--- config.mk ---
export PLATFORM = ihp-sg13g2
export DESIGN_NAME = tdm_demux4_flat
export DESIGN_NICKNAME = d
export VERILOG_FILES = /design/src/rtl/tdm_demux4_if.sv /design/src/rtl/tdm_demux4.sv /design/src/flat_wrapper.sv
export SDC_FILE = /design/constraint.sdc
export NUM_CORES = 1
export LEC_CHECK = 0
export ABC_AREA = 1
export BUFFER_PORTS_ARGS = -buffer_cell sg13g2_buf_2
export CAP_MARGIN = 15
export CORE_AREA = 24 24 87 90
export CTS_CLUSTER_DIAMETER = 50
export CTS_CLUSTER_SIZE = 8
export DETAILED_ROUTE_END_ITERATION = 10
export DIE_AREA = 0 0 111 114
export SYNTH_ARGS = -nofsm -noshare
export SYNTH_HDL_FRONTEND = slang
export SYNTH_SLANG_ARGS = --single-unit
--- constraint.sdc ---
create_clock -name CLK -period 0.8 [get_ports CLK]
set_input_delay 0.08 -clock CLK [delete_from_list [all_inputs] [get_ports CLK]]
set_output_delay 0.08 -clock CLK [all_outputs]
set_load 0.02 [all_outputs]
--- src/rtl/tdm_demux4_if.sv ---
// Link interface between the TDM stream source and the 4-channel demultiplexer.
// The master drives the slot strobe, frame marker and data. The slave returns
// the recovered channels and the link status.
interface tdm_demux4_if #(
  parameter int WIDTH = 1
);
  logic             EN;
  logic             SYNC;
  logic [WIDTH-1:0] Z;
  logic [WIDTH-1:0] A;
  logic [WIDTH-1:0] B;
  logic [WIDTH-1:0] C;
  logic [WIDTH-1:0] D;
  logic             S1;
  logic             S0;
  logic             VALID;
  logic             LOCK;
  logic             SYNC_ERR;

  modport master (
    output EN, SYNC, Z,
    input  A, B, C, D, S1, S0, VALID, LOCK, SYNC_ERR
  );

  modport slave (
    input  EN, SYNC, Z,
    output A, B, C, D, S1, S0, VALID, LOCK, SYNC_ERR
  );
endinterface

--- src/rtl/tdm_demux4.sv ---
// Receive side of the 4:1 TDM link.
// It finds frame alignment from the SYNC marker and splits the stream into
// four registered channels A..D. Slots 0..2 are held in shadow registers, so
// the outputs change only as a complete frame.
module tdm_demux4 #(
  parameter int WIDTH    = 1,
  parameter int MAX_MISS = 3
) (
  input  logic          CLK,
  input  logic          RST,
  tdm_demux4_if.slave   bus
);

  typedef enum logic {HUNT, LOCKED} state_t;

  localparam logic [3:0] MAX_MISS_C = 4'(MAX_MISS);

  state_t           state_q, state_d;
  logic [1:0]       slot_q, slot_d;
  logic [3:0]       miss_q, miss_d;
  logic [3:0]       miss_inc;
  logic [WIDTH-1:0] sha_q, sha_d, shb_q, shb_d, shc_q, shc_d;
  logic [WIDTH-1:0] a_q, a_d, b_q, b_d, c_q, c_d, d_q, d_d;
  logic             valid_q, valid_d;
  logic             err_q, err_d;

  // Next-state logic: alignment FSM, slot counter, shadow capture and frame commit.
  // NOTE: every signal gets a default first so that no path leaves one unassigned and infers a latch.
  always_comb begin
    state_d  = state_q;
    slot_d   = slot_q;
    miss_d   = miss_q;
    miss_inc = miss_q + 4'd1;
    sha_d    = sha_q;
    shb_d    = shb_q;
    shc_d    = shc_q;
    a_d      = a_q;
    b_d      = b_q;
    c_d      = c_q;
    d_d      = d_q;
    valid_d  = 1'b0;
    err_d    = 1'b0;

    if (bus.EN) begin
      unique case (state_q)
        HUNT: begin
          if (bus.SYNC) begin
            sha_d   = bus.Z;
            slot_d  = 2'd1;
            miss_d  = 4'd0;
            state_d = LOCKED;
          end
        end

        LOCKED: begin
          if (bus.SYNC && slot_q != 2'd0) begin
            // A marker away from slot 0 drops the partial frame. That sample starts a new frame.
            err_d  = 1'b1;
            sha_d  = bus.Z;
            slot_d = 2'd1;
            miss_d = 4'd0;
          end else begin
            unique case (slot_q)
              2'd0: begin
                if (bus.SYNC) begin
                  sha_d  = bus.Z;
                  miss_d = 4'd0;
                  slot_d = 2'd1;
                end else if (miss_inc == MAX_MISS_C) begin
                  state_d = HUNT;
                  slot_d  = 2'd0;
                  miss_d  = 4'd0;
                end else begin
                  // Flywheel: keep the assumed alignment while the misses stay below the limit.
                  sha_d  = bus.Z;
                  miss_d = miss_inc;
                  slot_d = 2'd1;
                end
              end
              2'd1: begin
                shb_d  = bus.Z;
                slot_d = 2'd2;
              end
              2'd2: begin
                shc_d  = bus.Z;
                slot_d = 2'd3;
              end
              default: begin
                a_d     = sha_q;
                b_d     = shb_q;
                c_d     = shc_q;
                d_d     = bus.Z;
                valid_d = 1'b1;
                slot_d  = 2'd0;
              end
            endcase
          end
        end

        default: state_d = HUNT;
      endcase
    end
  end

  // State register. Synchronous reset has priority over EN and SYNC.
  // NOTE: sequential state uses non-blocking assignments, so every register samples pre-edge values.
  always_ff @(posedge CLK) begin
    if (RST) begin
      state_q <= HUNT;
      slot_q  <= 2'd0;
      miss_q  <= 4'd0;
      sha_q   <= '0;
      shb_q   <= '0;
      shc_q   <= '0;
      a_q     <= '0;
      b_q     <= '0;
      c_q     <= '0;
      d_q     <= '0;
      valid_q <= 1'b0;
      err_q   <= 1'b0;
    end else begin
      state_q <= state_d;
      slot_q  <= slot_d;
      miss_q  <= miss_d;
      sha_q   <= sha_d;
      shb_q   <= shb_d;
      shc_q   <= shc_d;
      a_q     <= a_d;
      b_q     <= b_d;
      c_q     <= c_d;
      d_q     <= d_d;
      valid_q <= valid_d;
      err_q   <= err_d;
    end
  end

  assign bus.A        = a_q;
  assign bus.B        = b_q;
  assign bus.C        = c_q;
  assign bus.D        = d_q;
  assign bus.S1       = slot_q[1];
  assign bus.S0       = slot_q[0];
  assign bus.VALID    = valid_q;
  assign bus.LOCK     = (state_q == LOCKED);
  assign bus.SYNC_ERR = err_q;

endmodule
--- src/flat_wrapper.sv ---
// flat-port wrapper written by rule: the top's interface ports become plain ports
module tdm_demux4_flat 
#(
  parameter int WIDTH    = 1,
  parameter int MAX_MISS = 3
)
  (CLK, RST, bus_EN, bus_SYNC, bus_Z, bus_A, bus_B, bus_C, bus_D, bus_S1, bus_S0, bus_VALID, bus_LOCK, bus_SYNC_ERR);
  tdm_demux4_if #(.WIDTH(WIDTH)) bus_i ();
  input  logic CLK;
  input  logic RST;
  input wire logic [$bits(bus_i.EN)-1:0] bus_EN;
  input wire logic [$bits(bus_i.SYNC)-1:0] bus_SYNC;
  input wire logic [$bits(bus_i.Z)-1:0] bus_Z;
  output wire logic [$bits(bus_i.A)-1:0] bus_A;
  output wire logic [$bits(bus_i.B)-1:0] bus_B;
  output wire logic [$bits(bus_i.C)-1:0] bus_C;
  output wire logic [$bits(bus_i.D)-1:0] bus_D;
  output wire logic [$bits(bus_i.S1)-1:0] bus_S1;
  output wire logic [$bits(bus_i.S0)-1:0] bus_S0;
  output wire logic [$bits(bus_i.VALID)-1:0] bus_VALID;
  output wire logic [$bits(bus_i.LOCK)-1:0] bus_LOCK;
  output wire logic [$bits(bus_i.SYNC_ERR)-1:0] bus_SYNC_ERR;
  assign bus_i.EN = bus_EN;
  assign bus_i.SYNC = bus_SYNC;
  assign bus_i.Z = bus_Z;
  assign bus_A = bus_i.A;
  assign bus_B = bus_i.B;
  assign bus_C = bus_i.C;
  assign bus_D = bus_i.D;
  assign bus_S1 = bus_i.S1;
  assign bus_S0 = bus_i.S0;
  assign bus_VALID = bus_i.VALID;
  assign bus_LOCK = bus_i.LOCK;
  assign bus_SYNC_ERR = bus_i.SYNC_ERR;
  tdm_demux4 #(.WIDTH(WIDTH), .MAX_MISS(MAX_MISS)) u_core (.CLK(CLK), .RST(RST), .bus(bus_i));
endmodule
--- ihp-sg13g2_excerpts/config.mk ---
# From ihp-sg13g2/config.mk (excerpt)
# The design's config.mk overrides what is set with ?=.
export DONT_USE_CELLS += \
sg13g2_lgcp_1 \
sg13g2_sighold \
sg13g2_slgcp_1 \
sg13g2_dfrbp_2
export MIN_ROUTING_LAYER    ?= Metal2
export MAX_ROUTING_LAYER    ?= Metal5
--- ihp-sg13g2_excerpts/tech.lef ---
# From ihp-sg13g2/lef/sg13g2_tech.lef (excerpt)
LAYER Metal1
  TYPE ROUTING ;
  DIRECTION HORIZONTAL ;
  PITCH 0.42 ;
  WIDTH 0.16 ;
END Metal1
LAYER Metal2
  TYPE ROUTING ;
  DIRECTION VERTICAL ;
  PITCH 0.48 ;
  WIDTH 0.20 ;
END Metal2
LAYER Metal3
  TYPE ROUTING ;
  DIRECTION HORIZONTAL ;
  PITCH 0.42 ;
  WIDTH 0.20 ;
END Metal3
LAYER Metal4
  TYPE ROUTING ;
  DIRECTION VERTICAL ;
  PITCH 0.48 ;
  WIDTH 0.20 ;
END Metal4
LAYER Metal5
  TYPE ROUTING ;
  DIRECTION HORIZONTAL ;
  PITCH 0.42 ;
  WIDTH 0.20 ;
END Metal5
# From ihp-sg13g2/lef/sg13g2_stdcell.lef (excerpt)
SITE CoreSite
  CLASS CORE ;
  SIZE 0.48 BY 3.78 ;
END CoreSite
--- ihp-sg13g2_excerpts/setRC.tcl ---
# From ihp-sg13g2/setRC.tcl (excerpt)
# kohm/um and pF/um, for estimates until the routed wires are extracted.
set_layer_rc -layer Metal2 -resistance 2.53519E-03 -capacitance 1.69121E-04
set_layer_rc -layer Metal3 -resistance 1.54329E-03 -capacitance 1.82832E-04
set_layer_rc -layer Metal4 -resistance 6.31424E-04 -capacitance 1.66454E-04
set_layer_rc -layer Metal5 -resistance 6.84051E-04 -capacitance 8.57431E-05
set_wire_rc -signal -resistance 2.07259E-03 -capacitance 1.73072E-04
set_wire_rc -clock -resistance 2.48603E-03 -capacitance 1.44812E-04
--- ihp-sg13g2_excerpts/cells.lib ---
/* Parts of the Liberty data used for synthesis and timing (excerpt, values as in the source).
   Cells: for some kinds of gate, the type with the most total area after synthesis of run 1. It
   also covers part of the worst setup path after layout of run 1. Some of that path's arcs have
   their delay table, in full. Other cells, attributes and tables are omitted. */
/* ihp-sg13g2/lib/sg13g2_stdcell_typ_1p20V_25C.lib */
library (sg13g2_stdcell_typ_1p20V_25C) {
  delay_model : table_lookup;
  capacitive_load_unit (1,pf);
  leakage_power_unit : "1pW";
  time_unit : "1ns";
  voltage_unit : "1V";
  nom_temperature : 25;
  nom_voltage : 1.2;
  operating_conditions (sg13g2_stdcell_typ_1p20V_25C) {
    process : 1;
    temperature : 25;
    voltage : 1.2;
  }
  lu_table_template (TIMING_DELAY_7x7ds1) {
    variable_1 : input_net_transition;
    variable_2 : total_output_net_capacitance;
  }
  cell (sg13g2_a21oi_1) {
    area : 9.072;
    cell_leakage_power : 114.477;
    pin (Y) {
      direction : "output";
      function : "!((A1*A2)+B1)";
      max_capacitance : 0.3;
    }
    pin (A1) {
      direction : "input";
      capacitance : 0.00301392;
    }
    pin (A2) {
      direction : "input";
      capacitance : 0.00304949;
    }
    pin (B1) {
      direction : "input";
      capacitance : 0.00287829;
    }
  }
  cell (sg13g2_buf_2) {
    area : 9.072;
    pin (X) {
      direction : "output";
      function : "A";
      max_capacitance : 0.6;
      timing () {
        related_pin : "A";
        timing_sense : positive_unate;
        timing_type : combinational;
        cell_fall (TIMING_DELAY_7x7ds1) {
          index_1 ("0.0186, 0.0966, 0.174, 0.3294, 0.6408, 1.263, 2.5074");
          index_2 ("0.001, 0.0468, 0.078, 0.1296, 0.216, 0.36, 0.6");
          values ( \
            "0.0610477, 0.122568, 0.157706, 0.215185, 0.311077, 0.470558, 0.736255", \
            "0.0973287, 0.160149, 0.195372, 0.252816, 0.348678, 0.508213, 0.773823", \
            "0.121182, 0.185907, 0.221283, 0.278717, 0.374545, 0.533945, 0.799671", \
            "0.154834, 0.224317, 0.259635, 0.317004, 0.4127, 0.572011, 0.837483", \
            "0.200369, 0.278554, 0.314848, 0.371552, 0.466412, 0.625818, 0.890958", \
            "0.25536, 0.348347, 0.386094, 0.442896, 0.537948, 0.696205, 0.961124", \
            "0.323575, 0.436744, 0.478766, 0.539276, 0.635419, 0.794093, 1.05872" \
          );
        }
      }
    }
    pin (A) {
      direction : "input";
      capacitance : 0.00261926;
    }
  }
  cell (sg13g2_dfrbpq_1) {
    area : 48.9888;
    cell_leakage_power : 510.516;
    pin (Q) {
      direction : "output";
      function : "IQ";
      max_capacitance : 0.3;
    }
    pin (CLK) {
      direction : "input";
      capacitance : 0.00276968;
    }
    pin (D) {
      direction : "input";
      capacitance : 0.00141962;
    }
    pin (RESET_B) {
      direction : "input";
      capacitance : 0.00508666;
    }
    ff (IQ,IQN) {
      clear : "RESET_B'";
      clocked_on : "CLK";
      next_state : "D";
    }
  }
  cell (sg13g2_inv_4) {
    area : 10.8864;
    pin (Y) {
      direction : "output";
      function : "!(A)";
      max_capacitance : 1.2;
      timing () {
        related_pin : "A";
        timing_sense : negative_unate;
        timing_type : combinational;
        cell_rise (TIMING_DELAY_7x7ds1) {
          index_1 ("0.0186, 0.0966, 0.174, 0.3294, 0.6408, 1.263, 2.5074");
          index_2 ("0.001, 0.0936, 0.156, 0.2592, 0.432, 0.72, 1.2");
          values ( \
            "0.01671, 0.0844096, 0.127816, 0.19952, 0.319393, 0.519524, 0.852236", \
            "0.031066, 0.126824, 0.17191, 0.243966, 0.363921, 0.563875, 0.897199", \
            "0.0379709, 0.16034, 0.210845, 0.285806, 0.406411, 0.6062, 0.939507", \
            "0.0459545, 0.212193, 0.275806, 0.363018, 0.491678, 0.694287, 1.02737", \
            "0.0547583, 0.287164, 0.373185, 0.487323, 0.642389, 0.864387, 1.20605", \
            "0.0626853, 0.384039, 0.507319, 0.662527, 0.868879, 1.14411, 1.53181", \
            "0.0663318, 0.503964, 0.678712, 0.903827, 1.19042, 1.56368, 2.05668" \
          );
        }
      }
    }
    pin (A) {
      direction : "input";
      capacitance : 0.0112211;
    }
  }
  cell (sg13g2_nand2_1) {
    area : 7.2576;
    cell_leakage_power : 81.2456;
    pin (Y) {
      direction : "output";
      function : "!(A*B)";
      max_capacitance : 0.3;
    }
    pin (A) {
      direction : "input";
      capacitance : 0.00288593;
    }
    pin (B) {
      direction : "input";
      capacitance : 0.00297812;
    }
  }
  cell (sg13g2_nand4_1) {
    area : 10.8864;
    pin (Y) {
      direction : "output";
      function : "!(A*B*C*D)";
      max_capacitance : 0.3;
      timing () {
        related_pin : "A";
        timing_sense : negative_unate;
        timing_type : combinational;
        cell_fall (TIMING_DELAY_7x7ds1) {
          index_1 ("0.0186, 0.0966, 0.174, 0.3294, 0.6408, 1.263, 2.5074");
          index_2 ("0.001, 0.0234, 0.039, 0.0648, 0.108, 0.18, 0.3");
          values ( \
            "0.0571422, 0.23621, 0.358715, 0.560983, 0.899797, 1.46363, 2.40448", \
            "0.0832838, 0.269501, 0.392465, 0.595222, 0.934148, 1.49842, 2.43911", \
            "0.101703, 0.302745, 0.426483, 0.629321, 0.968394, 1.53301, 2.47339", \
            "0.128065, 0.362824, 0.492718, 0.69756, 1.03638, 1.60097, 2.54196", \
            "0.166688, 0.458366, 0.607765, 0.829731, 1.17673, 1.74079, 2.68016", \
            "0.222943, 0.598115, 0.783269, 1.04512, 1.43144, 2.02012, 2.9652", \
            "0.306275, 0.798252, 1.03454, 1.36326, 1.83016, 2.50546, 3.51282" \
          );
        }
      }
    }
    pin (A) {
      direction : "input";
      capacitance : 0.00287103;
    }
    pin (B) {
      direction : "input";
      capacitance : 0.00301034;
    }
    pin (C) {
      direction : "input";
      capacitance : 0.00302907;
    }
    pin (D) {
      direction : "input";
      capacitance : 0.00299934;
    }
  }
}
# Yosys cells after proc, flatten, opt, wreduce, memory -nomap -nowiden
# Index checks and enable logic that the tools add are counted.
# totals
memories	0
regBits	16
mem_bits_rw	0
mem_bits_ro	0
latchBits	0
in_bits	5
# op_classes
n_mux	26
n_eq_ne	6
n_addsub	1
shift	0
div_mod_pow	0
n_reduce_logical	12
magnitude_cmp	0
bitwise_logic	4
multipliers	0
# ops
cell	n
$mux W4	5
$reduce_and A4 Y1	4
$mux W1	13
$pmux W4 S2	1
$mux W2	3
$pmux W2 S3	1
$reduce_or A3 Y1	2
$add A4 B1 Y4 const B	1
$eq A4 B2 Y1 const B	1
$ne A4 B4 Y1 const B	1
$not A1 Y1	4
$pmux W1 S2	2
$pmux W2 S2	1
$reduce_or A4 Y1	1
$ne A3 B3 Y1 const B	1
$reduce_and A3 Y1	1
$eq A2 B1 Y1 const B	1
$eq A2 B2 Y1 const B	1
$logic_not A2 Y1	1
$ne A2 B2 Y1 const B	1
$reduce_and A2 Y1	1
$reduce_bool A2 Y1	1
$logic_and A1 B1 Y1	1

# Depth between registers and ports, before layout
# Gate-level depths: netlist of run 1.
# depth
depth_word	7
mapped_depth	8

# Worst setup path after synthesis of run 1
# OpenSTA, ideal clock, no wires.
# synth_path
kind	register to register
start	register u_core.state_q, in the netlist u_core.bus.LOCK
end	register u_core.a_q, in the netlist u_core.bus.A
period_less_slack_ps	852
n_path_buf	0
setup_time_ps	126
t_required_ps	674
stages_incl_launch_ff	6
arrival_time_ps	726
slack_ps	-52
path_cell_list	dfrbpq_1 -> nand2_2 -> inv_4 -> nand4_1 -> nand2_1 -> a21oi_1
# synth_between
elab_chain_cells	1
# synth_rtl
item	line	text
from (decl)	tdm_demux4.sv:18	state_t state_q, state_d;
from (signal assigned)	tdm_demux4.sv:122	state_q <= state_d;
$reduce_and A4 Y1 (no line)	-	
to (signal assigned)	tdm_demux4.sv:115	a_q <= '0;
to (signal assigned)	tdm_demux4.sv:128	a_q <= a_d;
to (decl)	tdm_demux4.sv:23	logic [WIDTH-1:0] a_q, a_d, b_q, b_d, c_q, c_d, d_q, d_d;
# Every way passes these cells.
# A chain may end at the register's enable or synchronous reset.

# Final worst setup path of run 1
# layout_path
start	register u_core.state_q, in the netlist u_core.bus.LOCK
end	register u_core.b_q, in the netlist u_core.bus.B
# layout_between
elab_chain_cells	1
# layout_rtl
item	line	text
$reduce_and A4 Y1 (no line)	-	
to (signal assigned)	tdm_demux4.sv:116	b_q <= '0;
to (signal assigned)	tdm_demux4.sv:129	b_q <= b_d;
to (decl)	tdm_demux4.sv:23	
# Every way passes these cells.

# Use of the excerpt's cells after synthesis of run 1
# synth_cell_usage
cell_type	n	total_area_um2
dfrbpq_1	16	783.8
nand2_1	25	181.4
a21oi_1	11	99.8
inv_4	2	21.8
nand4_1	2	21.8
other types (16)	51	468.1
all cells	107	1576.7

# Slew, load and delay along the final worst setup path of run 1
# Loads are pin plus wire capacitance. Wire resistance can move a delay away from a plain table lookup.
# layout_path_start
kind	register to register
launch_clk_at_ns	0.1913
# layout_arcs
cell_type	arc	edges	wire_delay_in_ns	input_slew_ns	output_load_pF	cell_delay_ns	t_out_ns
dfrbpq_2	CLK to Q	rise to rise	0.0000	0.0621	0.0274	0.2297	0.4210
nand2_2	B to Y	rise to fall	0.0003	0.0670	0.0300	0.1164	0.5377
inv_4	A to Y	fall to rise	0.0003	0.1029	0.0123	0.0436	0.5815
nand4_1	A to Y	rise to fall	0.0002	0.0341	0.0059	0.1017	0.6834
buf_2	A to X	fall to fall	0.0000	0.1044	0.0258	0.1336	0.8170
nand2_1	A to Y	fall to rise	0.0005	0.0530	0.0068	0.0512	0.8687
a21oi_2	A2 to Y	rise to fall	0.0000	0.0426	0.0051	0.0583	0.9270
# layout_capture
arrival_time_ns	0.9271
t_required_ns	0.8674
slack_ns	-0.0596

==> results of run 1 <==
[power breakdown]
group | switching (mW) | internal (mW)
combinational | 0.107 | 0.0594
clock | 0.193 | 0.166
sequential | 0.0145 | 1.10
total | 0.314 | 1.33
[synth_stat cells (2+ instances only)]
library cell	instances
nand4_1	2
nand3_1	3
inv_4	2
a21oi_1	11
o21ai_1	7
nand2_2	3
dfrbpq_1	16
nor2_2	3
nor2_1	5
nor4_1	4
inv_1	12
nor3_1	6
nand2_1	25
[what timing repair did]
action                                  CTS  global route
pin swaps                                11             5
setup buffers                             2             6
gates resized for setup                   4            15
endpoints found under the setup margin    9            14
[worst paths after layout]
check,start,end,depth (start not counted)
max,u_core.bus.LOCK,u_core.bus.B,6
min,bus_EN,u_core.bus.LOCK,2
max reg2reg,u_core.bus.LOCK,u_core.bus.B,6
min reg2reg,u_core.bus.C,u_core.bus.C,2
[cell type report]
type | count | area [µm²]
Fill cell | 244 | 1740
Sequential cell | 16 | 791
Multi-Input combinational cell | 74 | 748
Timing Repair Buffer | 30 | 252
Tie cell | 16 | 116
Inverter | 14 | 88.9
Clock buffer | 8 | 67.1
[cells by family (layout without fill, tap and decap cells)]
kind of cell / after synthesis / after routing / share of synthesized area
flops: 16 / 16 / 0.497
other cells: 1 / 16 / 0.00460
buf+inv: 16 / 52 / 0.0748
compound gates: 19 / 19 / 0.112
simple gates: 55 / 55 / 0.312
[layer usage]
layer,up-vias,global-route usage
Metal1,449,-
Metal2,368,0.0891
Metal3,25,0.0548
Metal4,0,0
Metal5,-,0
[metrics by stage]
step                      cells  utilization  setup TNS [ns]  setup WS [ns]  hold WS (ns)
after global placement      142        0.485        -0.00532       -0.00532         0.258
after CTS                   152        0.512          -0.256        -0.0480        0.0505
after detailed placement    142        0.485          -0.100        -0.0292         0.260
after floorplan             122            -               0        0.00988         0.155
final                       158        0.542          -0.281        -0.0596        0.0567
after global routing        158        0.542           -1.03         -0.124        0.0425
[registers in the layout, indices dropped and copies added (netlist names)]
name and flops:
u_core.sha_q 1, u_core.bus.C 1, u_core.bus.VALID 1, u_core.miss_q 4, u_core.shb_q 1, u_core.bus.D 1
u_core.bus.SYNC_ERR 1, u_core.bus.LOCK 1, u_core.shc_q 1, u_core.bus.B 1, u_core.bus.A 1, u_core.slot_q 2
==> results_dict.tcl, run 1 <==
set metrics [dict create \
    path_buf_inv 2 \
    via_per_inst 5.33 \
    yosys_register_bits 16 \
    crit_path_cell_trace "nand2_2 > inv_4 > nand4_1 > buf_2 > nand2_1 > a21oi_2" \
    relSlewSlack 0.926 \
    overflow 0 \
    die_y_um 114 \
    power_density_mw_per_mm2 797 \
    mostFrequentLayoutCell "buf_2" \
    grt_use_total 0.0348 \
    total_power_mw 1.64 \
    clockRootBuffer "buf_2" \
    wl_metal2_mm 1.72 \
    clock.fmax_mhz 1160 \
    cts_tree "built" \
    placementRows 16 \
    topRoutingLayerUsed "Metal4" \
    taps 0 \
    antenna_found_initial 0 \
    synthDistinctLibCells 21 \
    drv_slew 0 \
    hp-class "input pin to register" \
    wl_per_cell_um 19.2 \
    portBuffers 13 \
    firstDrtPassIters 4 \
    syn_area_per_cell_um2 14.7 \
    cpLargestDelayFamily "simple AND/OR/NAND/NOR gates" \
    clkTransAtPathRegs_ns 0.06 \
    drt_wl_total_mm 3.03 \
    hold_viol 0 \
    wl_metal4_um 105 \
    critical_path_arrival_ns 0.93 \
    coreArea_mm2 0.00380 \
    clk_latency_ns 0.19 \
    critical-path-slowest-cell "dfrbpq_2" \
    critPathMaxStageDelay_ns 0.23 \
    fin_area_mm2 0.00206 \
    postRouteAntennaNets 0 \
    first_global_vias 838 \
    cp-end-kind "register" \
    htreeDepth 2 \
    clock_skew_ns 0.0107 \
    critical_path_peak_fanout 5 \
    routed-wl-metal3_mm 1.21 \
    finalCriticalPeriod_ns 0.860 \
    gp_congestion 0.482 \
    drt_iter0_markers 86 \
    r2r_slack_ns -0.06 \
    vias 842 \
    ys_seq_area_frac 0.497 \
    ys.flop_type "dfrbpq_1" \
    placed_cell_area_mm2 0.00184 \
    hold_buffers 0 \
    io_pins 14 \
    die_area_mm2 0.0127 \
    cp.required_ns 0.87 \
    outcome "finished, violations left" \
    drv_fanout 0 \
    die_w_um 111 \
    worst_slack_ns -0.0596 \
    ys_top_cells_by_area "dfrbpq_1 50%, nand2_1 12%, a21oi_1 6.3%" \
    path_class "register to register" \
    synthToLayoutAreaGrowth_pct 30.8 \
    timing.final.crit_share 1.07 \
    setup_viol 9 \
    synth_top_cell_by_area "dfrbpq_1" \
    grt_pass1_wl_mm 4.70 \
    hpwl_mm 2.14 \
    rsz0062_at_grt "yes" \
    final_cell_mix "20 x buf_2, 18 x nand2_1, 17 x buf_1" \
    drc 0 \
    synth_cells 107 \
    max_slew.worst_pin.slew_ns 0.184 \
    p_leak_nw 112 \
    violations "negative setup slack" \
    tritoncts.num_buffers 5 \
    antenna-diode-count 0 \
    cts_buffer_depth 2 \
    yosysWarnings 1 \
    netlist.area_leader.share 0.497 \
    grt_max_degree 9 \
    nets 162 \
    syn_area_mm2 0.00158 \
    start_util 0.415 \
    cp-start-kind "register" \
    ir_worst_vdd_v 0.00596 \
    drive_gt1_frac 0.329 \
    maxCapViolCount 0 \
    numClockSinks 16 \
]
No activity file was read; power rests on OpenSTA's default activity.
==> run 2, diff against run 1 <==
--- a/constraint.sdc
+++ b/constraint.sdc
@@ -3,2 +3,2 @@
 set_output_delay 0.08 -clock CLK [all_outputs]
-set_load 0.02 [all_outputs]
+set_load 0.005 [all_outputs]
==> results_dict.tcl, run 2 (same netlist as run 1, synthesis figures left out) <==
set metrics [dict create \
    htreeDepth 2 \
    hold_viol 0 \
    grt_max_degree 9 \
    firstDrtPassIters 4 \
    hold_buffers 0 \
    hpwl_mm 2.19 \
    antenna_found_initial 0 \
    via_per_inst 5.37 \
    coreArea_mm2 0.00380 \
    start_util 0.415 \
    outcome "finished, violations left" \
    ir_worst_vdd_v 0.00762 \
    grt.busiest_layer "Metal2" \
    cp-start-kind "register" \
    path_class "register to register" \
    setup_viol 10 \
    wl_per_cell_um 19.0 \
    rsz0062_at_grt "yes" \
    grt_pass1_wl_mm 4.55 \
    largest_reg_flops 4 \
    drive_gt1_frac 0.271 \
    clk_latency_ns 0.19 \
    max_slew.worst_pin.slew_ns 0.228 \
    taps 0 \
    r2r-end "u_core.sha_q" \
    clockRootBuffer "buf_2" \
    largest_registers "u_core.miss_q: 4 flops, u_core.slot_q: 2 flops" \
    postRouteAntennaNets 0 \
    cpLargestDelayFamily "simple AND/OR/NAND/NOR gates" \
    r2r_start "u_core.bus.LOCK" \
    drc 0 \
    mostFrequentLayoutCell "nand2_1" \
    overflow 0 \
    holdCritStartpoint "bus_EN" \
    total_power_mw 1.57 \
    critPathMaxStageDelay_ns 0.20 \
    tritoncts.num_buffers 5 \
    drv_slew 0 \
    clock.fmax_mhz 1180 \
    numClockSinks 16 \
    r2r_slack_ns -0.05 \
    timing.final.crit_share 1.06 \
    grt_use_total 0.0339 \
    grt_use_metal2 0.0941 \
    power_density_mw_per_mm2 791 \
    clkTransAtPathRegs_ns 0.06 \
    maxCapViolCount 0 \
    drv_fanout 0 \
    final_util 0.522 \
    antenna-diode-count 0 \
    regMostFlops "u_core.miss_q" \
    portBuffers 13 \
    worst-r2r-cell-count 6 \
    critical-path-slowest-cell "dfrbpq_2" \
    path_buf_inv 1 \
    critical_path_peak_fanout 5 \
    nets 162 \
    die_w_um 111 \
    die_y_um 114 \
    vias 833 \
    finalCriticalPeriod_ns 0.847 \
    drt_wl_total_mm 2.95 \
    min_delay_path_depth 2 \
    violations "negative setup slack" \
    critical_path_arrival_ns 0.91 \
    cp-end-kind "register" \
    cp.required_ns 0.86 \
    synthToLayoutAreaGrowth_pct 26.0 \
    drt_iter0_markers 95 \
    holdPathEnd "u_core.bus.LOCK" \
    cts_tree "built" \
    first_global_vias 777 \
    final_cell_mix "24 x nand2_1, 23 x buf_2, 16 x tiehi" \
    worst_slack_ns -0.0466 \
    io_pins 14 \
    hp-class "input pin to register" \
    clock_skew_ns 0.00962 \
    placementRows 16 \
    crit_path_cell_trace "buf_2 > o21ai_1 > nor2_2 > nand2_2 > nand2b_2 > nor2b_1" \
    use_metal4 0 \
    p_leak_nw 118 \
    gp_congestion 0.482 \
    metal3_usage 0.0477 \
    relSlewSlack 0.909 \
    cts_buffer_depth 2 \
    die_area_mm2 0.0127 \
]
run 2: per-layer routing:
layer	routed length [µm]	share of wire
Metal5	0	0
Metal4	84	0.028
Metal3	1190	0.40
Metal2	1680	0.57
run 2: timing repair:
action | in CTS | in global routing
pin swaps | 8 | 5
endpoints found under the setup margin | 12 | 15
setup buffers | 1 | 2
gates resized for setup | 5 | 6
run 2: where the power goes:
group | switching [mW] | internal (mW)
Combinational | 0.0970 | 0.0590
Clock | 0.175 | 0.124
Sequential | 0.0113 | 1.11
Total | 0.283 | 1.29
run 2: how the worst max path moves through the flow:
stage | start | to | cells past startpoint
floorplan | u_core.bus.LOCK | u_core.bus.A | 5
global placement | u_core.slot_q[0] | u_core.bus.A | 5
detailed placement | u_core.slot_q[0] | u_core.bus.A | 5
CTS | u_core.bus.LOCK | u_core.bus.A | 4
global route | u_core.bus.LOCK | u_core.sha_q | 6
finish | u_core.bus.LOCK | u_core.sha_q | 6
run 2: area by class of cell:
type | count | area [µm²]
fillers | 234 | 1820
flip-flops and latches | 16 | 789
multi-input cells | 74 | 697
repair buffers | 30 | 250
tie cells | 16 | 116
inverters | 14 | 88.9
clock buffers | 5 | 45.4
run 2: through the flow:
stage | cell area [µm²] | instances | hold slack [ns] | setup WS (ns) | TNS (ns)
floorplan | 1690 | 122 | 0.155 | 0.0130 | 0
global placement | 1880 | 147 | 0.260 | -0.0297 | -0.113
detailed placement | 1880 | 147 | 0.262 | -0.0599 | -0.166
CTS | 1940 | 153 | 0.0532 | -0.0364 | -0.116
global route | 1990 | 155 | 0.0494 | -0.122 | -1.11
finish | 1990 | 155 | 0.0615 | -0.0466 | -0.185
